--- src/rtl/stack_sequencer_pkg.sv ---
// Shared types for the stack push/pop sequencer: STACK_* word bitmask layout
// and the sequencer state encoding.
package stack_sequencer_pkg;

    localparam int unsigned STACK_W = 16;

    // Push walks these low-to-high, pop walks them high-to-low.
    localparam logic [15:0] STACK_AW         = 16'h0001;
    localparam logic [15:0] STACK_CW         = 16'h0002;
    localparam logic [15:0] STACK_DW         = 16'h0004;
    localparam logic [15:0] STACK_BW         = 16'h0008;
    localparam logic [15:0] STACK_SP         = 16'h0010;
    localparam logic [15:0] STACK_BP         = 16'h0020;
    localparam logic [15:0] STACK_IX         = 16'h0040;
    localparam logic [15:0] STACK_IY         = 16'h0080;
    localparam logic [15:0] STACK_BP_SKIP_SP = 16'h0100;
    localparam logic [15:0] STACK_PS         = 16'h0200;
    localparam logic [15:0] STACK_PC         = 16'h0400;
    localparam logic [15:0] STACK_OPERAND    = 16'h0800;

    localparam logic [3:0] STACK_IDX_SP         = 4'd4;
    localparam logic [3:0] STACK_IDX_BP_SKIP_SP = 4'd8;
    localparam logic [3:0] STACK_IDX_OPERAND    = 4'd11;

    localparam logic [15:0] STACK_STEP = 16'd2;

    typedef enum logic [2:0] {
        ST_IDLE,
        ST_PUSH_SCAN,
        ST_PUSH_BUS,
        ST_POP_SCAN,
        ST_POP_BUS,
        ST_DONE
    } stack_seq_state_e;

    function automatic logic [15:0] stack_bit(input logic [3:0] idx);
        return 16'h0001 << idx;
    endfunction

endpackage

--- src/rtl/stack_sequencer_bit_select.sv ---
// Combinational set-bit encoder: lowest set bit when dir_i=0, highest when dir_i=1.
module stack_bit_select (
    input  logic [15:0] mask_i,
    input  logic        dir_i,
    output logic [3:0]  idx_o,
    output logic        valid_o
);

    always_comb begin
        idx_o   = 4'd0;
        valid_o = |mask_i;
        if (dir_i) begin
            for (int i = 0; i < 16; i++) begin
                if (mask_i[i]) idx_o = 4'(i);
            end
        end else begin
            for (int i = 15; i >= 0; i--) begin
                if (mask_i[i]) idx_o = 4'(i);
            end
        end
    end

endmodule

--- src/rtl/stack_sequencer.sv ---
// Push/pop sequencer: walks STACK_* masks one word at a time, driving SS-relative
// bus accesses, register writeback and SP update strobes.
module stack_sequencer
    import stack_sequencer_pkg::*;
(
    input  logic        clk_i,
    input  logic        reset_i,
    input  logic        start_i,
    input  logic [15:0] push_mask_i,
    input  logic [15:0] pop_mask_i,
    input  logic [15:0] sp_in_i,
    input  logic [15:0] operand_in_i,
    output logic [3:0]  reg_sel_o,
    input  logic [15:0] reg_rdata_i,
    output logic        reg_we_o,
    output logic [15:0] reg_wdata_o,
    output logic        sp_we_o,
    output logic [15:0] sp_wdata_o,
    output logic        bus_req_o,
    output logic        bus_write_o,
    output logic [15:0] bus_addr_o,
    output logic [15:0] bus_wdata_o,
    input  logic        bus_ack_i,
    input  logic [15:0] bus_rdata_i,
    output logic        busy_o,
    output logic        done_o
);

    stack_seq_state_e state_q, state_d;
    logic [15:0] push_mask_q, push_mask_d;
    logic [15:0] pop_mask_q, pop_mask_d;
    logic [15:0] sp_q, sp_d;
    logic [15:0] sp_in_q, sp_in_d;
    logic [15:0] operand_q, operand_d;
    logic [3:0]  idx_q, idx_d;
    logic [15:0] wdata_q, wdata_d;

    logic        pop_phase;
    logic [15:0] sel_mask;
    logic [3:0]  sel_idx;
    logic        sel_valid;
    logic [15:0] sp_dec, sp_inc;

    assign pop_phase = (state_q == ST_POP_SCAN) || (state_q == ST_POP_BUS);
    assign sel_mask  = pop_phase ? pop_mask_q : push_mask_q;
    assign sp_dec    = sp_q - STACK_STEP;
    assign sp_inc    = sp_q + STACK_STEP;

    stack_bit_select u_bit_select (
        .mask_i  (sel_mask),
        .dir_i   (pop_phase),
        .idx_o   (sel_idx),
        .valid_o (sel_valid)
    );

    always_ff @(posedge clk_i) begin
        if (reset_i) begin
            state_q     <= ST_IDLE;
            push_mask_q <= '0;
            pop_mask_q  <= '0;
            sp_q        <= '0;
            sp_in_q     <= '0;
            operand_q   <= '0;
            idx_q       <= '0;
            wdata_q     <= '0;
        end else begin
            state_q     <= state_d;
            push_mask_q <= push_mask_d;
            pop_mask_q  <= pop_mask_d;
            sp_q        <= sp_d;
            sp_in_q     <= sp_in_d;
            operand_q   <= operand_d;
            idx_q       <= idx_d;
            wdata_q     <= wdata_d;
        end
    end

    always_comb begin
        state_d     = state_q;
        push_mask_d = push_mask_q;
        pop_mask_d  = pop_mask_q;
        sp_d        = sp_q;
        sp_in_d     = sp_in_q;
        operand_d   = operand_q;
        idx_d       = idx_q;
        wdata_d     = wdata_q;
        unique case (state_q)
            ST_IDLE: begin
                if (start_i) begin
                    push_mask_d = push_mask_i;
                    pop_mask_d  = pop_mask_i;
                    sp_d        = sp_in_i;
                    sp_in_d     = sp_in_i;
                    operand_d   = operand_in_i;
                    state_d     = ST_PUSH_SCAN;
                end
            end
            ST_PUSH_SCAN: begin
                if (!sel_valid) begin
                    state_d = ST_POP_SCAN;
                end else if (sel_idx == STACK_IDX_BP_SKIP_SP) begin
                    push_mask_d = push_mask_q & ~stack_bit(sel_idx);
                end else begin
                    // Capture write data now; reg_rdata follows reg_sel only during the scan.
                    idx_d = sel_idx;
                    if (sel_idx == STACK_IDX_SP)           wdata_d = sp_in_q;
                    else if (sel_idx == STACK_IDX_OPERAND) wdata_d = operand_q;
                    else                                   wdata_d = reg_rdata_i;
                    state_d = ST_PUSH_BUS;
                end
            end
            ST_PUSH_BUS: begin
                if (bus_ack_i) begin
                    push_mask_d = push_mask_q & ~stack_bit(idx_q);
                    sp_d        = sp_dec;
                    state_d     = ST_PUSH_SCAN;
                end
            end
            ST_POP_SCAN: begin
                if (!sel_valid) begin
                    state_d = ST_DONE;
                end else if (sel_idx == STACK_IDX_BP_SKIP_SP) begin
                    pop_mask_d = pop_mask_q & ~stack_bit(sel_idx);
                    sp_d       = sp_inc;
                end else begin
                    idx_d   = sel_idx;
                    state_d = ST_POP_BUS;
                end
            end
            ST_POP_BUS: begin
                if (bus_ack_i) begin
                    pop_mask_d = pop_mask_q & ~stack_bit(idx_q);
                    sp_d       = sp_inc;
                    state_d    = ST_POP_SCAN;
                end
            end
            ST_DONE: state_d = ST_IDLE;
            default: state_d = ST_IDLE;
        endcase
    end

    // Every strobe is gated by reset so an abort takes effect in the same cycle.
    always_comb begin
        reg_sel_o   = idx_q;
        reg_we_o    = 1'b0;
        reg_wdata_o = '0;
        sp_we_o     = 1'b0;
        sp_wdata_o  = sp_q;
        bus_req_o   = 1'b0;
        bus_write_o = 1'b0;
        bus_addr_o  = '0;
        bus_wdata_o = '0;
        busy_o      = 1'b0;
        done_o      = 1'b0;
        if (!reset_i) begin
            busy_o = (state_q != ST_IDLE);
            done_o = (state_q == ST_DONE);
            unique case (state_q)
                ST_PUSH_SCAN: reg_sel_o = sel_idx;
                ST_PUSH_BUS: begin
                    bus_req_o   = 1'b1;
                    bus_write_o = 1'b1;
                    bus_addr_o  = sp_dec;
                    bus_wdata_o = wdata_q;
                    if (bus_ack_i) begin
                        sp_we_o    = 1'b1;
                        sp_wdata_o = sp_dec;
                    end
                end
                ST_POP_SCAN: begin
                    reg_sel_o = sel_idx;
                    if (sel_valid && sel_idx == STACK_IDX_BP_SKIP_SP) begin
                        sp_we_o    = 1'b1;
                        sp_wdata_o = sp_inc;
                    end
                end
                ST_POP_BUS: begin
                    bus_req_o  = 1'b1;
                    bus_addr_o = sp_q;
                    if (bus_ack_i) begin
                        sp_we_o     = 1'b1;
                        sp_wdata_o  = sp_inc;
                        reg_we_o    = (idx_q != STACK_IDX_SP);
                        reg_wdata_o = bus_rdata_i;
                    end
                end
                default: ;
            endcase
        end
    end

endmodule
--- config.mk ---
export PLATFORM = asap7
export DESIGN_NAME = stack_sequencer
export DESIGN_NICKNAME = d
export VERILOG_FILES = /design/src/rtl/stack_sequencer_pkg.sv /design/src/rtl/stack_sequencer_bit_select.sv /design/src/rtl/stack_sequencer.sv
export SDC_FILE = /design/constraint.sdc
export NUM_CORES = 1
export LEC_CHECK = 0
export BUFFER_PORTS_ARGS = -buffer_cell BUFx2_ASAP7_75t_R
export CELL_PAD_IN_SITES_DETAIL_PLACEMENT = 1
export CELL_PAD_IN_SITES_GLOBAL_PLACEMENT = 2
export CORE_UTILIZATION = 39
export CORNER = BC
export CTS_BUF_LIST = BUFx8_ASAP7_75t_R
export DETAILED_ROUTE_END_ITERATION = 16
export GPL_TIMING_DRIVEN = 1
export PLACE_DENSITY_LB_ADDON = 0.15
export SLEW_MARGIN = 20
export SYNTH_ARGS = -nofsm -noshare
export SYNTH_HDL_FRONTEND = slang
export SYNTH_HIERARCHICAL = 1
export SYNTH_MINIMUM_KEEP_SIZE = 0
export SYNTH_SLANG_ARGS = --single-unit
--- constraint.sdc ---
# times in ps, capacitances in fF
create_clock -name clk_i -period 1170 [get_ports clk_i]
set_input_delay 117 -clock clk_i [delete_from_list [all_inputs] [get_ports clk_i]]
set_output_delay 117 -clock clk_i [all_outputs]
set_load 5 [all_outputs]
==> results of run 1 <==
==> stage by stage <==
stage,power (mW),instance area (sq um)
after global placement,1.10,129
final,1.21,133
after detailed placement,1.10,129
after floorplan,1.00,120
after CTS,1.20,133
after global routing,1.25,133
==> worst max-delay path, cell delays in order (launching register included) <==
cell	delay, ps
DFFHQNx1	81
INVx2	30
OR3x1	75
AND2x4	46
INVx1	81
AOI21x1	30
OR2x4	33
AO21x1	17
AO21x1	17
AO31x2	14
AO22x1	38
NOR2x1	30
AND5x1	35
AO21x1	84
NAND2x2	112
NAND2x1	31
OA211x2	24
==> metal layers <==
layer / up-vias / wire length, um / GRT usage [%]
M1: 3882 / - / -
M2: 5683 / 1610 / 29.6
M3: 676 / 1450 / 17.8
M4: 93 / 374 / 2.99
M5: 0 / 89 / 2.28
M6: 0 / 0 / 0
M7: - / 0 / 0
==> cell usage in the layout, fill, tap and decap left out, drive strengths merged, types with 14 or more instances in the layout <==
cell type / instances
OR3: 26
OA21: 51
OR4: 18
OA211: 89
AO21: 82
NAND2: 119
INV: 47
DFFHQN: 103
AOI21: 59
AO221: 31
AND3: 95
BUF: 185
OAI21: 24
AO22: 14
NOR2: 54
AND2: 37
==> worst max-delay path by stage <==
stage / start / to / slack (ps) / depth (start not counted)
2_1_floorplan: state_q[2]$_SDFFE_PP0P_ / sp_wdata_o[10] / 607 / 20
4_1_cts: state_q[2]$_SDFFE_PP0P_ / sp_wdata_o[1] / 336 / 16
3_5_place_dp: state_q[2]$_SDFFE_PP0P_ / operand_q[9]$_SDFFE_PP0P_ / 351 / 15
5_1_grt: state_q[2]$_SDFFE_PP0P_ / sp_in_q[7]$_SDFFE_PP0P_ / 303 / 16
6_report: state_q[2]$_SDFFE_PP0P_ / sp_in_q[7]$_SDFFE_PP0P_ / 322 / 16
3_3_place_gp: state_q[2]$_SDFFE_PP0P_ / sp_in_q[9]$_SDFFE_PP0P_ / 364 / 15
==> power by group <==
part / total (mW) / switching [mW] / internal, mW
Clock: 0.103 / 0.0610 / 0.0423
Sequential: 0.293 / 0.0729 / 0.220
Combinational: 0.811 / 0.445 / 0.366
Total: 1.21 / 0.579 / 0.629
==> cells in the mapped netlist, drive strengths merged <==
cell / instances / share of area, %
BUF: 103 / 6.6
AOI22: 1 / 0.12
AO31: 2 / 0.39
DFFHQN: 103 / 25
XOR2: 1 / 0.13
AOI21: 59 / 5.7
AOI221: 1 / 0.17
NAND3: 2 / 0.27
XNOR2: 13 / 1.7
OA21: 51 / 4.3
AO21: 82 / 6.0
OAI22: 5 / 0.61
OR3: 26 / 2.0
NOR2: 54 / 3.9
OR4: 18 / 1.5
OA33: 1 / 0.12
NAND2: 119 / 8.6
AND4: 9 / 0.76
OA211: 89 / 8.6
AND5: 5 / 0.78
INV: 45 / 1.7
AO221: 31 / 3.8
OR2: 13 / 0.99
AND3: 95 / 7.0
OA22: 7 / 0.85
OAI21: 24 / 2.3
AOI211: 4 / 0.58
AO32: 10 / 0.97
AO22: 14 / 1.5
AND2: 37 / 2.7
AO222: 1 / 0.15
==> sequential cells by signal, indices dropped and copies added (netlist names) <==
register / count
pop_mask_q: 16
push_mask_q: 16
idx_q: 4
operand_q: 16
state_q: 3
sp_q: 16
sp_in_q: 16
wdata_q: 16
==> cell type report <==
| cell class | count | area share [%] |
|---|---|---|
| multi-input cells | 774 | 60.6 |
| flip-flops and latches | 103 | 22.6 |
| repair buffers | 176 | 9.71 |
| well taps | 128 | 2.81 |
| inverters | 45 | 1.52 |
| clock inverters | 7 | 1.48 |
| clock buffers | 9 | 1.19 |
==> cell families after synthesis <==
group,Yosys count,synth area share (%)
xor gates and xnor gates,14,1.88
AOI/OAI and AO/OA,382,36.2
buffers and inverters,148,8.31
and+or+nand+nor,378,28.7
DFF,103,24.9
==> results.cfg, run 1 <==
[synth]
syn-cell-area_sq_um = 120
synth.net_count = 1125
syn_avg_cell_area_sq_um = 0.117
ys_warn_count = 33
ys_types = 44
synth_cells = 1025
yosysSeqAreaShare_pct = 24.9
synth_seq_cells = 103

[timing]
finalClockSkew_ps = 3.99
hold_violations = 0
worst_pin_slew_ps = 243
fin_tns_setup_ps = 0
fin_crit_ps = 848
rsz0062_at_grt = false
hold_ws_ps = 41.1
setup_viol = 0
relSlewSlack_pct = 24.1
fin_crit_sh_pct = 72.5
fin_ws_ps = 322
drv_slew = 0
max_freq_ghz = 1.18

[setup_path]
reg2reg_slack_ps = 322
worstSetupStartpointType = register
criticalPathCategory = register to register
worstPathArrival_ps = 884
crit_required_ps = 1206
path_max_fanout = 65
worstRegToRegCells = 16
r2r_start = state_q[2]$_SDFFE_PP0P_
reg2reg_to = sp_in_q[7]$_SDFFE_PP0P_
endpoint_kind = register

[cts]
cts_num_sinks = 103
cts_buffers = 9
cts_tree = built
cts_setup_buffers = 0
cts_resized = 0
clockBufferDepth = 2
root_buffer = BUFx8
clock_latency_ps = 46
h-tree-depth = 3
clkSlewWorstSetupHoldPaths_ps = 18
ctsHoldBuffers = 0

[drt]
drc = 0
drtAntennaViolNets = 0
drt_pass1_iterations = 4
dr_total_vias = 10300
drt-initial-drc-count = 339
avgViaCountPerCell = 8.32
wl_per_cell_um = 2.84
wirelength_um = 3520

[finish]
regArea_sq_um = 30.0
layout.nets = 1209
fillers = 2040
multi_input_area_sq_um = 80.4
drive_gt1_share_pct = 37.9
stdcell_count = 1242
syn2layout_area_growth_pct = 10.1
fin_util_pct = 43.9
antenna_cells = 0

[power_and_ir_drop]
irDropWorstVdd_mv = 2.03
leakagePower_nw = 82.1
cellPowerDensity_nw_per_um2 = 9110

[die]
rows = 64
die_area_sq_um = 383
pin_count = 174
start_util_pct = 39.8
chipWidth_um = 19.6
fp.dieH_um = 19.6
placeableCoreArea_sq_um = 302

[hold_path]
hold_path_end = sp_q[0]$_SDFFE_PP0P_
whs_path_depth = 1
hp-class = register to register
min-delay-start = sp_q[0]$_SDFFE_PP0P_

[global_route]
grt_start_max_net_pins = 74
first_global_vias = 9010
grt_first_pass_wirelength_um = 5210
gr-usage-all-layers_pct = 10.7
grt_overflow_total = 0

[placed_design]
portBuffers = 173
post-place-ws_ps = 351
hpwl_um = 2540
gp_congestion = 0.573
placed_cells = 1226

[flow_run]
drv_cap = 0

[status]
status = finished, final reports clean
Power figures use the tool's default switching activity.
==> run 2, diff against run 1 <==
- CORE_UTILIZATION: 39 -> 36
- clock period: 1170 -> 800 ps (I/O delays scaled with it)
==> results.cfg, run 2 (synthesized netlist as in run 1, its figures left out) <==
[flow_run]
drv_cap = 0

[setup_path]
worstPathArrival_ps = 656
criticalPathCategory = register to output port
worstSetupStartpointType = register
crit_buf_inv = 3
crit_slowest_cell = DFFHQNx1
path_max_fanout = 28
endpoint_kind = output port
crit_required_ps = 720
cp_slowest_stage_delay_ps = 81
crit_path_frequent_cell = AO21x1
crit_chain = INVx2 -> OR3x1 -> AND2x4 -> INVx1 -> AOI21x1 -> OR2x4 -> AO21x1 -> AO21x1 -> AO31x2 -> AO22x1 -> NOR2x1 -> AND4x1 -> OA21x2 -> AND2x2 -> XNOR2x2 -> BUFx2
cpLargestDelayFamily = simple AND/OR/NAND/NOR gates

[drt]
wl_m2_um = 1660
wirelength_um = 3620
m4WireLength_um = 365
avgViaCountPerCell = 8.19
route.m3.wl_um = 1530
dr_total_vias = 10200
wl_per_cell_um = 2.89
drt-initial-drc-count = 296
drt_pass1_iterations = 5
drc = 0
drtAntennaViolNets = 0

[die]
pin_count = 174
fp.dieH_um = 20.3
rows = 67
start_util_pct = 36.5
die_area_sq_um = 412
chipWidth_um = 20.3
placeableCoreArea_sq_um = 330

[finish]
syn2layout_area_growth_pct = 10.1
final_cell_mix = BUFx2 (173), NAND2x1 (118), DFFHQNx1 (103)
multi_input_area_sq_um = 80.4
fillers = 2162
layout.nets = 1212
fin_util_pct = 40.2
regArea_sq_um = 30.0
final_common_cell = BUFx2
drive_gt1_share_pct = 38.0
antenna_cells = 0

[global_route]
gr-usage-all-layers_pct = 10.4
grt_overflow_total = 0
grt_first_pass_wirelength_um = 5360
gr-max-usage-layer = M2
grtUsagem2_pct = 27.8
grt_start_max_net_pins = 66
first_global_vias = 9240
grt_use_m4_pct = 2.97
use_m3_pct = 18.1

[placed_design]
hpwl_um = 2590
portBuffers = 173
gp_congestion = 0.558

[timing]
worst_pin_slew_ps = 235
fin_crit_sh_pct = 92.0
fin_crit_ps = 736
relSlewSlack_pct = 26.7
rsz0062_at_grt = false
setup_viol = 0
hold_ws_ps = 40.8
finalClockSkew_ps = 4.00
drv_slew = 0
fin_tns_setup_ps = 0
hold_violations = 0
max_freq_ghz = 1.36

[cts]
cts_resized = 0
clkSlewWorstSetupHoldPaths_ps = 17
ctsHoldBuffers = 0
cts_buffers = 9
cts_num_sinks = 103
h-tree-depth = 3
cts_setup_buffers = 0
root_buffer = BUFx8
clockBufferDepth = 2
cts_tree = built
clock_latency_ps = 45

[power_and_ir_drop]
irDropWorstVdd_mv = 2.97
cellPowerDensity_nw_per_um2 = 13300
leakagePower_nw = 82.3

[hold_path]
hp-class = register to register

[status]
status = finished, final reports clean
## run 2: worst register-to-register path, stage delays in order (launching register included)
cell	delay (ps)
DFFHQNx1	81
INVx2	33
OR3x1	30
AND2x4	24
INVx1	86
AOI21x1	30
OR2x4	33
AO21x1	16
AO21x1	17
AO31x2	14
AO22x1	38
NOR2x1	32
AND5x1	36
AO21x1	15
BUFx3	24
NAND2x2	111
NAND2x1	58
OA211x2	24
## run 2: layer usage
metal / vias up / share of wire (%)
M7: - / 0
M5: 0 / 2.0
M2: 5690 / 46
M6: 0 / 0
M4: 84 / 10
M3: 586 / 42
M1: 3889 / -
## run 2: path summary, 6_finish.rpt
path,start,end,slack [ps],depth (start not counted)
worst max register to register,state_q[2]$_SDFFE_PP0P_,sp_in_q[8]$_SDFFE_PP0P_,86,17
worst min-delay path,sp_q[0]$_SDFFE_PP0P_,sp_q[0]$_SDFFE_PP0P_,41,1
worst min register to register,sp_q[0]$_SDFFE_PP0P_,sp_q[0]$_SDFFE_PP0P_,41,1
worst max-delay path,state_q[2]$_SDFFE_PP0P_,sp_wdata_o[1],64,16
## run 2: power by group
part           leakage (nW)  internal, mW  switching, mW
combinational          63.4         0.534          0.657
clock                  2.14        0.0644         0.0835
sequential             16.7         0.323          0.107
## run 2: metrics by stage
stage / power (mW) / area [sq um] / std cells / worst slack (ps)
floorplan: 1.47 / 120 / 1025 / 274
global placement: 1.62 / 130 / 1235 / 129
detailed placement: 1.62 / 130 / 1235 / 124
CTS: 1.76 / 133 / 1251 / 71.2
global route: 1.83 / 133 / 1251 / 43.6
finish: 1.77 / 133 / 1251 / 63.9
## run 2: final cells by class
type | instances | share of cell area (%)
multi-input combinational | 774 | 60.7
sequential | 103 | 22.7
timing repair buffer | 179 | 9.91
tap | 134 | 2.95
inverter | 45 | 1.52
clock buffer | 10 | 1.32
clock inverter | 6 | 1.00
==> run 3, diff against run 2 <==
- CORE_ASPECT_RATIO: unset -> 0.5
- CTS_CLUSTER_DIAMETER: unset -> 20
==> results.cfg, run 3 (synthesized netlist as in run 1, its figures left out) <==
[status]
status = finished, final reports clean

[timing]
fin_tns_setup_ps = 0
relSlewSlack_pct = 35.7
drv_slew = 0
fin_crit_ps = 747
fin_ws_ps = 53.4
setup_viol = 0
finalClockSkew_ps = 3.51
hold_violations = 0
rsz0062_at_grt = false
worst_pin_slew_ps = 206
hold_ws_ps = 41.8
fin_crit_sh_pct = 93.3
max_freq_ghz = 1.34

[setup_path]
crit_chain = INVx2 -> OR3x1 -> AND2x4 -> INVx1 -> AOI21x1 -> OR2x4 -> AO21x1 -> AO21x1 -> AO31x2 -> AO22x1 -> NOR2x1 -> AND4x1 -> OA21x2 -> AND2x2 -> XNOR2x2 -> BUFx2
reg2reg_slack_ps = 142
cpLargestDelayFamily = simple AND/OR/NAND/NOR gates
crit_path_frequent_cell = AO21x1
reg2reg_to = sp_in_q[2]$_SDFFE_PP0P_
crit_slowest_cell = DFFHQNx1
worstPathArrival_ps = 667
r2r_start = state_q[2]$_SDFFE_PP0P_
criticalPathCategory = register to output port
crit_required_ps = 720
worstRegToRegCells = 19
worstSetupStartpointType = register
path_max_fanout = 28
critPathLaunch = state_q[2]$_SDFFE_PP0P_
endpoint_kind = output port
cp_slowest_stage_delay_ps = 79
crit_buf_inv = 3

[drt]
m4WireLength_um = 260
drtAntennaViolNets = 0
wirelength_um = 3630
drt-initial-drc-count = 252
drc = 0
top_layer = M5
dr_total_vias = 10300
route.m3.wl_um = 1740
wl_per_cell_um = 2.93
wl_m2_um = 1490
drt_pass1_iterations = 4
avgViaCountPerCell = 8.36

[finish]
regArea_sq_um = 30.0
fin_area_sq_um = 132
layout.nets = 1215
fin_util_pct = 40.4
syn2layout_area_growth_pct = 10.0
fillers = 2131
stdcell_count = 1237
drive_gt1_share_pct = 38.2
final_common_cell = BUFx2
antenna_cells = 0
multi_input_area_sq_um = 80.4
final_cell_mix = BUFx2 (173), NAND2x1 (118), DFFHQNx1 (103)

[die]
chipWidth_um = 27.9
fp.dieH_um = 14.9
die_area_sq_um = 416
pin_count = 174
start_util_pct = 36.8
placeableCoreArea_sq_um = 328
rows = 47

[flow_run]
drv_cap = 0

[hold_path]
min-delay-start = sp_q[0]$_SDFFE_PP0P_
hp-class = register to register
whs_path_depth = 1
hold_path_end = sp_q[0]$_SDFFE_PP0P_

[cts]
root_buffer = BUFx8
clockBufferDepth = 2
cts_resized = 0
h-tree-depth = 3
cts_setup_buffers = 0
cts_tree = built
clock_latency_ps = 47
cts_num_sinks = 103
ctsHoldBuffers = 0
clkSlewWorstSetupHoldPaths_ps = 17
cts_buffers = 9

[placed_design]
post-place-ws_ps = 110
gp_congestion = 0.614
hpwl_um = 2570
place_area_sq_um = 129
placed_cells = 1220
portBuffers = 173

[power_and_ir_drop]
leakagePower_nw = 83.1
irDropWorstVdd_mv = 3.18
cellPowerDensity_nw_per_um2 = 13300
power_mw = 1.76

[global_route]
first_global_vias = 9633
grt_start_max_net_pins = 87
grt_first_pass_wirelength_um = 5420
grt_overflow_total = 0
gr-usage-all-layers_pct = 10.4
[run 3: cell count changes in the layout (fill, tap and decap cells not counted), sizes merged]
cell,previous run,this run
BUF,189,191
CKINVDC,3,2
INV,48,49
[run 3: worst register-to-register path, stage by stage, from the launching register on]
cell and delay, ps:
DFFHQNx1 79, INVx2 34, OR3x1 30, AND2x4 26
INVx1 88, AOI21x1 34, OR2x4 33, AO21x1 16
AO21x1 17, AO31x2 14, AO22x1 39, NOR2x1 33
AND5x1 36, AO21x1 16, BUFx3 30, NAND2x2 28
BUFx16f 29, BUFx16f 27, NAND2x1 21, OA211x2 20
[run 3: per-layer routing]
layer	vias up	track usage [%]
M4	154	2.53
M7	-	0
M3	522	20.7
M1	3893	-
M2	5773	24.2
M5	0	2.85
M6	0	0
[run 3: power breakdown]
| part | internal, mW | switching (mW) |
|---|---|---|
| sequential | 0.323 | 0.105 |
| combinational | 0.532 | 0.657 |
| clock | 0.0579 | 0.0814 |
[run 3: area by class of cell]
class	count	area share, %
Timing Repair Buffer	182	10.5
Sequential cell	103	22.7
Inverter	45	1.52
Clock buffer	9	1.19
Multi-Input combinational cell	774	60.7
Tap cell	118	2.60
Clock inverter	6	0.826
[run 3: worst max-delay path by stage]
stage	end	cells after the start
5_1_grt	sp_wdata_o[1]	16
2_1_floorplan	sp_wdata_o[10]	20
4_1_cts	sp_wdata_o[1]	16
6_report	sp_wdata_o[1]	16
3_5_place_dp	operand_q[4]$_SDFFE_PP0P_	16
3_3_place_gp	operand_q[4]$_SDFFE_PP0P_	16
